[src/rtl/sseg_scan_driver.sv]
// ---------------------------------------------------------------------------
// sseg_scan_driver
//   Time-multiplexed driver for a common-anode seven-segment display with up
//   to 8 digit slots. A frame (hex nibbles, decimal points, blank mask and a
//   leading-zero-blanking flag) is accepted over a valid/ready handshake into
//   a pending buffer and promoted to the active buffer only when the scan
//   wraps from the last slot back to slot 0, so a frame is never torn.
//
// Parameters
//   N_DIGITS     number of display slots (1..8)
//   SCAN_DIV     sysclk cycles per digit slot (>= 2)
//
// Ports
//   sysclk       system clock, rising edge
//   rst          asynchronous active-high reset
//   digits_i     hex nibble per slot, slot k = digits_i[4k+3:4k], slot 0 rightmost
//   dp_i         decimal point enable per slot (1 = lit)
//   blank_i      force slot dark (1 = blank)
//   lzb_i        leading-zero blanking enable
//   upd_valid    producer offers a new frame
//   upd_ready    pending buffer is empty, an offered frame will be taken
//   frame_start  one-cycle pulse while slot 0 is first shown
//   sseg         {dp,g,f,e,d,c,b,a}, active-low
//   AN           slot anodes, active-low, one-hot-low or all-high
// ---------------------------------------------------------------------------
module sseg_scan_driver #(
    parameter int unsigned N_DIGITS = 8,
    parameter int unsigned SCAN_DIV = 100000
) (
    input  logic                  sysclk,
    input  logic                  rst,
    input  logic [4*N_DIGITS-1:0] digits_i,
    input  logic [N_DIGITS-1:0]   dp_i,
    input  logic [N_DIGITS-1:0]   blank_i,
    input  logic                  lzb_i,
    input  logic                  upd_valid,
    output logic                  upd_ready,
    output logic                  frame_start,
    output logic [7:0]            sseg,
    output logic [N_DIGITS-1:0]   AN
);

    localparam int unsigned CNT_W = (SCAN_DIV > 1) ? $clog2(SCAN_DIV) : 1;
    localparam int unsigned IDX_W = (N_DIGITS > 1) ? $clog2(N_DIGITS) : 1;
    localparam int unsigned NIB_W = 4 * N_DIGITS;

    localparam logic [CNT_W-1:0] CNT_LAST = CNT_W'(SCAN_DIV - 1);
    localparam logic [IDX_W-1:0] IDX_LAST = IDX_W'(N_DIGITS - 1);

    // One displayable frame as held in the pending and active buffers.
    typedef struct packed {
        logic [NIB_W-1:0]    digits;
        logic [N_DIGITS-1:0] dp;
        logic [N_DIGITS-1:0] blank;
        logic                lzb;
    } frame_t;

    // Pending-buffer occupancy.
    typedef enum logic {
        BUF_EMPTY = 1'b0,
        BUF_FULL  = 1'b1
    } buf_state_t;

    logic [CNT_W-1:0]    cnt_q;
    logic                tick;
    logic [IDX_W-1:0]    idx_q;
    logic [IDX_W-1:0]    idx_d;
    logic                wrap;

    buf_state_t          buf_q;
    buf_state_t          buf_d;
    logic                accept;
    logic                load_active;

    frame_t              in_frame;
    frame_t              pending_q;
    frame_t              active_q;
    frame_t              disp;

    logic                upper_zero;
    logic [N_DIGITS-1:0] slot_dark;
    logic [3:0]          sel_nib;
    logic                sel_dp;
    logic                sel_dark;
    logic [N_DIGITS-1:0] an_d;
    logic [7:0]          sseg_d;

    // Hex nibble to active-low {g,f,e,d,c,b,a}.
    function automatic logic [6:0] hex_to_seg(input logic [3:0] nib);
        logic [6:0] seg;
        case (nib)
            4'h0:    seg = 7'h40;
            4'h1:    seg = 7'h79;
            4'h2:    seg = 7'h24;
            4'h3:    seg = 7'h30;
            4'h4:    seg = 7'h19;
            4'h5:    seg = 7'h12;
            4'h6:    seg = 7'h02;
            4'h7:    seg = 7'h78;
            4'h8:    seg = 7'h00;
            4'h9:    seg = 7'h10;
            4'hA:    seg = 7'h08;
            4'hB:    seg = 7'h03;
            4'hC:    seg = 7'h46;
            4'hD:    seg = 7'h21;
            4'hE:    seg = 7'h06;
            default: seg = 7'h0E;
        endcase
        return seg;
    endfunction

    // Slot-rate prescaler.
    assign tick = (cnt_q == CNT_LAST);

    always_ff @(posedge sysclk or posedge rst) begin
        if (rst) begin
            cnt_q <= '0;
        end else if (tick) begin
            cnt_q <= '0;
        end else begin
            cnt_q <= cnt_q + CNT_W'(1);
        end
    end

    // Slot index; resets to the last slot so the first tick selects slot 0.
    assign wrap = tick && (idx_q == IDX_LAST);

    always_comb begin
        idx_d = idx_q;
        if (tick) begin
            idx_d = (idx_q == IDX_LAST) ? '0 : idx_q + IDX_W'(1);
        end
    end

    always_ff @(posedge sysclk or posedge rst) begin
        if (rst) begin
            idx_q <= IDX_LAST;
        end else begin
            idx_q <= idx_d;
        end
    end

    // Pending-buffer state register.
    always_ff @(posedge sysclk or posedge rst) begin
        if (rst) begin
            buf_q <= BUF_EMPTY;
        end else begin
            buf_q <= buf_d;
        end
    end

    // Pending-buffer next state: fill on handshake, drain on frame wrap.
    always_comb begin
        buf_d       = buf_q;
        accept      = 1'b0;
        load_active = 1'b0;
        case (buf_q)
            BUF_EMPTY: begin
                if (upd_valid) begin
                    accept = 1'b1;
                    buf_d  = BUF_FULL;
                end
            end
            BUF_FULL: begin
                if (wrap) begin
                    load_active = 1'b1;
                    buf_d       = BUF_EMPTY;
                end
            end
            default: buf_d = BUF_EMPTY;
        endcase
    end

    assign upd_ready = (buf_q == BUF_EMPTY);

    assign in_frame = '{digits: digits_i, dp: dp_i, blank: blank_i, lzb: lzb_i};

    // Frame buffers; reset leaves every slot blanked.
    always_ff @(posedge sysclk or posedge rst) begin
        if (rst) begin
            pending_q.digits <= '0;
            pending_q.dp     <= '0;
            pending_q.blank  <= '1;
            pending_q.lzb    <= 1'b0;
            active_q.digits  <= '0;
            active_q.dp      <= '0;
            active_q.blank   <= '1;
            active_q.lzb     <= 1'b0;
        end else begin
            if (accept) begin
                pending_q <= in_frame;
            end
            if (load_active) begin
                active_q <= pending_q;
            end
        end
    end

    // On the wrap that promotes a frame, slot 0 is decoded from the new data.
    assign disp = load_active ? pending_q : active_q;

    // Per-slot darkness: explicit blank, or a leading zero run reaching the top.
    always_comb begin
        slot_dark  = '0;
        upper_zero = 1'b1;
        for (int k = 0; k < int'(N_DIGITS); k++) begin
            upper_zero = 1'b1;
            for (int j = k; j < int'(N_DIGITS); j++) begin
                if (disp.digits[4*j +: 4] != 4'h0) begin
                    upper_zero = 1'b0;
                end
            end
            slot_dark[k] = disp.blank[k] | (disp.lzb & (k != 0) & upper_zero);
        end
    end

    // Fields of the slot about to be shown.
    always_comb begin
        sel_nib  = 4'h0;
        sel_dp   = 1'b0;
        sel_dark = 1'b1;
        for (int k = 0; k < int'(N_DIGITS); k++) begin
            if (idx_d == IDX_W'(k)) begin
                sel_nib  = disp.digits[4*k +: 4];
                sel_dp   = disp.dp[k];
                sel_dark = slot_dark[k];
            end
        end
    end

    assign an_d   = sel_dark ? '1 : ~(N_DIGITS'(1) << idx_d);
    assign sseg_d = sel_dark ? 8'hFF : {~sel_dp, hex_to_seg(sel_nib)};

    // Pin registers, updated only on the slot tick.
    always_ff @(posedge sysclk or posedge rst) begin
        if (rst) begin
            AN          <= '1;
            sseg        <= 8'hFF;
            frame_start <= 1'b0;
        end else begin
            frame_start <= wrap;
            if (tick) begin
                AN   <= an_d;
                sseg <= sseg_d;
            end
        end
    end

endmodule

[config.mk]
export PLATFORM = asap7
export DESIGN_NAME = sseg_scan_driver
export DESIGN_NICKNAME = d
export VERILOG_FILES = /design/src/rtl/sseg_scan_driver.sv
export SDC_FILE = /design/constraint.sdc
export NUM_CORES = 1
export LEC_CHECK = 0
export ABC_CLOCK_PERIOD_IN_PS = 720
export BUFFER_PORTS_ARGS = -buffer_cell BUFx3_ASAP7_75t_R
export CORE_MARGIN = 0.5
export CORE_UTILIZATION = 60
export CORNER = TC
export CTS_CLUSTER_SIZE = 40
export DETAILED_ROUTE_END_ITERATION = 6
export GPL_TIMING_DRIVEN = 0
export PLACE_DENSITY = 0.82
export SETUP_SLACK_MARGIN = 2.0
export SLEW_MARGIN = 20
export SYNTH_ARGS = -nofsm -noshare
export SYNTH_HDL_FRONTEND = slang
export SYNTH_SLANG_ARGS = --single-unit
export TNS_END_PERCENT = 20
[constraint.sdc]
# times in ps, capacitances in fF
create_clock -name sysclk -period 720 [get_ports sysclk]
set_input_delay 72 -clock sysclk [delete_from_list [all_inputs] [get_ports sysclk]]
set_output_delay 72 -clock sysclk [all_outputs]
set_load 5 [all_outputs]
==> results of run 1 <==
through the flow:
step	instance area, um2	setup WS (ps)	TNS [ps]	hold slack, ps
2_1_floorplan	106	71.8	0	53.5
3_3_place_gp	115	-60.6	-1984	55.5
3_5_place_dp	116	187	0	56.6
4_1_cts	121	185	0	1.34
5_1_grt	121	170	0	0.406
6_report	121	179	0	4.45
synth_stat cells (10+ instances only):
cell type,n
OA211x2,10
NAND2x1,79
INVx1,46
OA21x2,75
NOR2x1,10
BUFx2,29
DFFASRHQNx1,136
AOI21x1,36
AND2x2,34
OR2x2,10
AND3x1,14
AND4x1,11
OR3x1,13
AO21x1,20
AND5x1,26
routing by layer:
layer  up-vias  track usage (%)
M7           -                0
M3         589             27.0
M6           0                0
M4          69             3.78
M5           0             3.89
M2        3893             31.5
M1        2529                -
placed cells by master, fill, tap and decap left out, drive strengths merged:
cell type / Yosys / layout
AO22: 4 / 4
AND4: 12 / 12
OAI22: 3 / 3
OAI21: 8 / 8
AO221: 3 / 3
AOI21: 36 / 36
NOR2: 10 / 10
AOI22: 8 / 8
DFFASRHQN: 136 / 136
AND5: 26 / 26
NOR3: 5 / 5
OR5: 4 / 4
NAND2: 79 / 79
AO211: 2 / 2
XOR2: 5 / 5
OR4: 8 / 8
TIEHI: 1 / 136
INV: 46 / 54
OR3: 14 / 14
AND2: 37 / 37
OR2: 10 / 10
AO32: 5 / 5
XNOR2: 8 / 8
BUF: 35 / 131
AOI211: 1 / 1
OA31: 3 / 3
OA211: 10 / 10
OA22: 1 / 1
AO222: 1 / 1
AO21: 20 / 20
AND3: 14 / 14
OA21: 75 / 75
cell type report:
| type | count | share of cell area (%) |
|---|---|---|
| flip-flops and latches | 136 | 42.6 |
| multi-input cells | 412 | 35.9 |
| repair buffers | 72 | 5.97 |
| tie cells | 136 | 4.91 |
| clock buffers | 24 | 3.67 |
| plain buffers | 35 | 2.47 |
| well taps | 94 | 2.26 |
| inverters | 46 | 1.70 |
| clock inverters | 8 | 0.602 |
sequential cells by signal, summed over array words and instances (netlist names):
name         flops
pending_q       49
buf_q            1
sseg             8
idx_q            3
frame_start      1
cnt_q           17
active_q        49
AN               8
final timing paths:
kind | from | end | slack [ps] | depth (start not counted)
worst max-delay path | cnt_q[0] | sseg[2] | 179 | 12
max in group asynchronous | rst | pending_q[8] | 577 | 4
worst min-delay path | rst | active_q[41] | 4 | 2
worst min register to register | active_q[19] | active_q[19] | 56 | 1
min in group sysclk | digits_i[7] | pending_q[24] | 9 | 2
worst max register to register | cnt_q[0] | sseg[2] | 179 | 12
worst max-delay path, cell delays in order, from the launching register on:
cell and delay, ps:
DFFASRHQNx1 77, OR5x1 67, NOR3x1 36, AND4x1 35, BUFx2 35, BUFx2 45
BUFx2 48, AOI21x1 19, OA211x2 38, OR3x1 38, OA31x2 37, NAND2x1 18
OA22x2 23
kinds of logic (layout without fill, tap and decap cells):
family	Yosys count	count (layout)	share of synthesized area, %
XOR/XNOR	13	13	2.08
buffers and inverters	81	185	5.00
flip-flops	136	136	51.5
AO/OA/AOI/OAI	180	180	20.5
AND/OR/NAND/NOR	219	219	20.9
other	1	136	0.0437
power by group:
part | leakage [nW] | internal (mW) | switching [mW]
logic | 70.9 | 0.0205 | 0.0173
registers | 21.9 | 0.162 | 0.00966
clock network | 7.37 | 0.131 | 0.0916
==> metrics, run 1 <==
status=finished, final reports clean; total congestion overflow=0; CTS tree=built; Syn Inst Count=between 600 and 700; M3 WL=1030 um; RSZ-0062 raised after global routing=false; DP HPWL=1560 um; crit path DAT=roughly 610 ps; total CTS buffers=17; Yosys Warn Count=1; Tcrit/Tclk final=between 70% and 80%; crit end category=register; I/O Pins=70; Layout Cells excl Fill=963; Fmax achieved=1850 MHz; Slew headroom=between 70 and 80%; Starting DRT DRC Count=144; synthesized area=around 100 um2; Final Hold Viols=0; core area=163 um2; top routing layer in use=M5; register area=~52 um2; Worst VDD drop=roughly 1.5 mV; final WL=between 2000 and 2500 um; vias in the first global route=6,691; area leader, netlist=DFFASRHQNx1; crit start category=register; M4 wire len=251 um; DP Cell Count=931; placer congestion estimate=0.585; die area=194 um2; post-cts repair resize count=0; Post-CTS Setup Bufs=0; FP Rows=47; CTS sink cnt=approximately 140; ys async rst share=100%; post-synthesis sequential area ratio=between 50 and 60%; # diodes=0; PD cells=3570 nW/um2; Tot Pwr=about 0.43 mW; share of cells above drive strength 1=about a third; Static Leak=100 nW; Final Critical Period=~540 ps; cts hold-fix bufs=0; H-tree Lvls=4; # fillers=just under 800; DRC viols=0; Pre-Repair DR Iteration Count=4; Die Y=between 10 and 15 um; initial core utilization=between 60% and 70%; first-pass GRT wire length=3290 um; Worst-Skew Late Latency=85 ps; M2 wire length=a little under 700 um; root buf cell=BUFx4; Yosys cell types=39; worst clock skew=between 5 and 6 ps; all-layer global routing usage=13.4%; final setup fails=0; ys flop type=DFFASRHQNx1; Post-DRT Antenna Nets=0; post-layout util=74.3%; die width=13.9 um; Worst Path Max Fanout=10; clk slew on worst S/H paths=around 15 ps; hold crit path type=in2async; nets=~900; post-synth top area share=between 50 and 60%; critical setup path kind=reg2reg; multi-input combinational cell area=roughly 43 um2; Mapped Avg Cell Area=approximately 0.16 um2; count of port buffers added during placement=69; CTS max path bufs=2; Slew Viols, Final=0; WL per Instance=roughly 2.1 um; main area contributors after synthesis=DFFASRHQNx1, OA21x2, NAND2x1; largest net degree at the start of global routing=42; max_cap viols=0; flops & latches, synth=136; Critical Path RT=approximately 780 ps; measured slew at the worst slew-check pin=about 82 ps; routed vias=slightly above 7,000; vias per cell=7.35; Area Growth Syn to Fin=21.1%
Note: power is estimated with default switching activity, not from simulation.
==> run 2: changes to the inputs <==
ABC_CLOCK_PERIOD_IN_PS = 520   (was 720)
clock period = 520 ps   (was 720 ps; I/O delays follow)
==> run 2 against run 1 <==
  * Clock power increased by 36%
  * Via count increased by 3.3%
  * Design area increased by 3.2%
  * Count of clock-buffer cells in the layout increased by 2
  * Sequential power increased by 38%
  * First-iteration DRC count increased by 61%
  * Worst setup slack got worse by 170 ps
  * Total power increased by 39%
  * Global-route usage increased by 0.27 points
  * Core utilization increased by 2.4 points
  * Hold slack improved by 0.32 ps
  * Largest power group unchanged
  * Clock skew increased by 1.5 ps
==> metrics, run 2 (synthesis results as in run 1) <==
status=finished, final reports clean; DRC viols=0; CP peak stage delay=between 60 and 70 ps; setup slack, reg-to-reg=around 11 ps; CTS tree=built; post-layout util=around 77%; Worst Path Max Fanout=10; DP HPWL=approximately 1600 um; crit end category=register; Worst VDD drop=between 2 and 2.5 mV; setup TNS=0 ps; vias in the first global route=approximately 6,700; hold path endpoint=pending_q[29]; Die Y=around 14 um; die area=about 190 um2; Hold Path Origin=digits_i[12]; H-tree Lvls=4; core area=163 um2; Post-DRT Antenna Nets=0; most frequent cells in the layout=DFFASRHQNx1, TIEHIx1, BUFx2, BUFx3, NAND2x1; nets=around 970; placer congestion estimate=0.588; vias per cell=7.18; total congestion overflow=0; PD cells=approximately 4800 nW/um2; Starting DRT DRC Count=232; initial core utilization=about three fifths; worst clock skew=6.65 ps; total CTS buffers=17; biggest regs=active_q: 49 flops, pending_q: 49 flops, cnt_q: 17 flops; count of port buffers added during placement=69; clk slew on worst S/H paths=15 ps; multi-input combinational cell area=~43 um2; Tcrit/Tclk final=around 98%; # diodes=0; Final Hold Viols=0; Area Growth Syn to Fin=25.0%; max_cap viols=0; # fillers=777; crit start category=register; FP Rows=47; measured slew at the worst slew-check pin=approximately 96 ps; WL per Instance=just over 2 um; crit path DAT=569 ps; Critical Path RT=580 ps; share of cells above drive strength 1=38.1%; r2r endpoint=sseg[1]; first-pass GRT wire length=about 3300 um; I/O Pins=70; root buf cell=BUFx4; hold depth=3; Final Critical Period=just over 500 ps; Static Leak=105 nW; CTS sink cnt=roughly 140; CP max-delay cell=OR5x1; Pre-Repair DR Iteration Count=3; Slew Viols, Final=0; die width=~14 um; largest net degree at the start of global routing=between 50 and 60; Worst-Skew Late Latency=85 ps; CTS max path bufs=2; Fmax achieved=1970 MHz; Slew headroom=70.0%; all-layer global routing usage=13.7%; critical setup path kind=reg2reg; Critical R2R Launch=cnt_q[2]; Reg2Reg Depth=12; routed vias=between 7,000 and 8,000; register area=approximately 52 um2; final setup fails=0; hold crit path type=in2reg; final WL=between 2000 and 2500 um; CP Cell Sequence=OR5x1 > OR5x1 > OR3x2 > AND4x1 > BUFx6f > AO21x1 > AO211x2 > AO221x2 > BUFx6f > OR3x1 > AO21x1 > AOI22x1; RSZ-0062 raised after global routing=false
==> run 2: cell count changes in the layout (fill, tap and decap cells not counted), sizes merged <==
| cell | change |
|---|---|
| BUF | +59 |
| INV | -3 |
==> run 2: how the worst max path moves through the flow <==
stage	end	cells past startpoint	startpoint	slack, ps
finish	sseg[1]	12	cnt_q[2]	11
global route	sseg[1]	12	cnt_q[2]	3
CTS	sseg[4]	12	cnt_q[1]	1
detailed placement	sseg[4]	12	cnt_q[0]	-14
global placement	sseg[4]	12	cnt_q[0]	-9
floorplan	sseg[1]	12	cnt_q[0]	26
==> run 2: area by class of cell <==
type | count | area share, %
repair buffers | 129 | 8.98
tie cells | 136 | 4.76
inverters | 46 | 1.66
clock inverters | 5 | 0.326
multi-input cells | 412 | 34.8
flip-flops and latches | 136 | 41.2
plain buffers | 35 | 2.42
clock buffers | 26 | 3.70
well taps | 94 | 2.19
==> run 2: critical path, delay by kind of cell, from the launching register on <==
family,cells,cell delay [ps]
AND/OR/NAND/NOR,5,238
AO/OA/AOI/OAI,5,127
buffers and inverters,2,49
flip-flops,1,65
==> run 2: per-stage QoR <==
| stage | area, um2 | setup slack (ps) | power [mW] | hold slack, ps | std cells |
|---|---|---|---|---|---|
| 2_1_floorplan | 106 | 25.8 | 0.277 | 53.5 | 765 |
| 3_3_place_gp | 115 | -8.88 | 0.291 | 55.5 | 928 |
| 3_5_place_dp | 116 | -13.7 | 0.294 | 56.4 | 930 |
| 4_1_cts | 125 | 1.10 | 0.599 | 5.22 | 1015 |
| 5_1_grt | 125 | 2.85 | 0.614 | 1.65 | 1019 |
| 6_report | 125 | 11.4 | 0.600 | 4.77 | 1019 |
==> run 2: repair_timing <==
| item | CTS | global route |
|---|---|---|
| setup endpoints to repair | 7 | 7 |
| resized for setup | 1 | 3 |
| pin swaps | 2 | 2 |
| hold buffers | 52 | 0 |
| endpoints found under the hold margin | 83 | 0 |
| setup buffers | 2 | 4 |
==> run 2: routing by layer <==
metal / global-route usage [%] / up-vias / wire length [um]
M1: - / 2642 / -
M2: 33.0 / 3995 / 704
M3: 27.9 / 607 / 1070
M4: 3.49 / 72 / 266
M5: 3.02 / 0 / 48
M6: 0 / 0 / 0
M7: 0 / - / 0
==> run 2: power by group <==
group / internal, mW / switching (mW) / leakage (nW)
sequential: 0.225 / 0.0135 / 21.9
combinational: 0.0326 / 0.0258 / 75.5
clock: 0.182 / 0.121 / 7.16
total: 0.440 / 0.160 / 105
==> run 3: changes to the inputs <==
ABC_CLOCK_PERIOD_IN_PS = 480   (was 520)
REMOVE_ABC_BUFFERS = 1   (was unset)
clock period = 480 ps   (was 520 ps; I/O delays follow)
==> run 3 against run 2 <==
  * The flow now finishes with violations (negative setup slack)
  * Sequential cell count did not move
  * Design area increased by 5.9%
  * Final cell count grew 6.2%
  * Total power increased by 11%
  * Critical path depth shrank 2
  * Fmax rose by 2.0%
  * Core utilization increased by 4.6 points
  * First-iteration DRC count down 47%
  * Worst setup slack lost 30 ps
  * Combinational power up 22%
==> metrics, run 3 (synthesis results as in run 1) <==
Clock power frac=50.9%; status=complete, but fails checks; multi-input combinational cell area=approximately 45 um2; hold crit path type=in2reg; DP HPWL=between 1000 and 1500 um; Tot Pwr=~0.67 mW; Slew headroom=approximately 55%; Post-DRT Antenna Nets=0; Area Growth Syn to Fin=32.4%; CP peak stage delay=a little over 70 ps; crit end category=register; largest net degree at the start of global routing=between 50 and 60; most frequent cells in the layout=DFFASRHQNx1, TIEHIx1, BUFx3, BUFx2, NAND2x1; crit start category=register; Final Critical Period=around 500 ps; clk slew on worst S/H paths=about 15 ps; Sw Ratio=a little over a quarter; CTS max path bufs=2; die area=between 150 and 200 um2; Static Leak=between 100 and 150 nW; Critical Path RT=about 540 ps; core area=between 150 and 200 um2; total CTS buffers=17; violated checks=negative setup slack; root buf cell=BUFx4; biggest regs=active_q: 49 flops, pending_q: 49 flops, cnt_q: 17 flops; register area=between 50 and 60 um2; Tcrit/Tclk final=104%; Sequential Power Share=between 30% and 40%; Starting DRT DRC Count=123; WL per Instance=a little under 2 um; count of port buffers added during placement=slightly below 70; CP Cell Sequence=OR5x2 > NOR3x2 > AND4x2 > AND3x2 > OAI22x1 > OA211x2 > OR3x1 > OA31x2 > BUFx3 > AOI22x1; Worst Path Max Fanout=25; PD cells=~5000 nW/um2; crit path DAT=~560 ps; placer congestion estimate=between 0.5 and 0.6; vias per cell=~7.1; initial core utilization=61.4%; final setup fails=9; Layout Cells excl Fill=roughly 1,100; critical setup path kind=reg2reg; RSZ-0062 raised after global routing=true; die width=roughly 14 um; first-pass GRT wire length=3420 um; share of cells above drive strength 1=about 43%; Pre-Repair DR Iteration Count=4; Fmax achieved=approximately 2000 MHz; CTS sink cnt=about 140; routed vias=a little under 8,000; Die Y=13.9 um; FP Rows=47; CP max-delay cell=OR5x2; Slew Viols, Final=0; final WL=between 2000 and 2500 um; Comb power frac=between 10% and 20%; all-layer global routing usage=between 10 and 15%; I/O Pins=70; DRC viols=0; worst clock skew=approximately 5.6 ps; final setup margin=-18.9 ps; DP Cell Count=910; CTS tree=built; Psw=about 0.18 mW; H-tree Lvls=4; vias in the first global route=approximately 7,000; Final Hold Viols=0; # diodes=0; Worst-Skew Late Latency=85 ps; max_cap viols=0; nets=~1,000; internal power consumption=between 0.4 and 0.5 mW; # fillers=639; Worst VDD drop=around 2.2 mV; measured slew at the worst slew-check pin=between 100 and 150 ps; total congestion overflow=0
==> run 3: area by class of cell <==
class | count | share of cell area [%]
inverters | 46 | 1.55
clock buffers | 24 | 3.46
multi-input cells | 414 | 33.6
tie cells | 136 | 4.49
clock inverters | 8 | 0.528
well taps | 94 | 2.07
repair buffers | 224 | 15.4
flip-flops and latches | 136 | 38.9
==> run 3: power by group through the flow <==
stage	clock network, mW	logic, mW	registers [mW]
2_1_floorplan	0	0.0402	0.261
3_3_place_gp	0	0.0518	0.263
3_5_place_dp	0	0.0561	0.262
4_1_cts	0.340	0.0655	0.257
5_1_grt	0.352	0.0750	0.258
6_report	0.340	0.0711	0.257
==> run 3: per-layer routing <==
metal / global-route usage (%) / vias to the layer above / routed length, um
M7: 0 / - / 0
M6: 0 / 0 / 0
M5: 4.04 / 0 / 67
M4: 3.74 / 87 / 265
M3: 28.4 / 657 / 1140
M2: 31.8 / 4214 / 678
M1: - / 2772 / -
==> run 3: metrics by stage <==
stage               hold WS [ps]  cell area (um2)  utilization [%]  setup TNS, ps  setup slack [ps]
CTS                        0.263              129             79.0          -81.7             -12.3
global placement            55.3              112             68.5         -25049              -273
detailed placement          55.1              115             70.5          -2076              -183
floorplan                   53.5              103                -          -9139              -161
global route               0.298              133             81.2           -187             -24.1
finish                      5.10              133             81.2           -141             -18.9
==> run 3: critical path, delay by kind of cell, from the launching register on <==
family          cells  cell delay (ps)
flops               1               62
compound gates      4              112
simple gates        5              271
buf+inv             1               23
==> run 3: repair_timing <==
action / CTS / global route
resized for setup: 18 / 4
endpoints found under the setup margin: 15 / 9
hold endpoints to repair: 66 / 34
setup buffers: 25 / 11
hold buffers: 66 / 34
gates cloned: 3 / 1
pin swaps: 14 / 24
==> run 3: path summary, 6_finish.rpt <==
path                         startpoint  depth (start not counted)            to  slack, ps
min in group asynchronous           rst                          4  active_q[10]          8
hold reg to reg            active_q[17]                          1  active_q[17]         55
max in group asynchronous           rst                          6      idx_q[0]        316
setup / recovery               cnt_q[3]                         10       sseg[3]        -19
setup reg to reg               cnt_q[3]                         10       sseg[3]        -19
hold / removal               blank_i[1]                          3  pending_q[2]          5
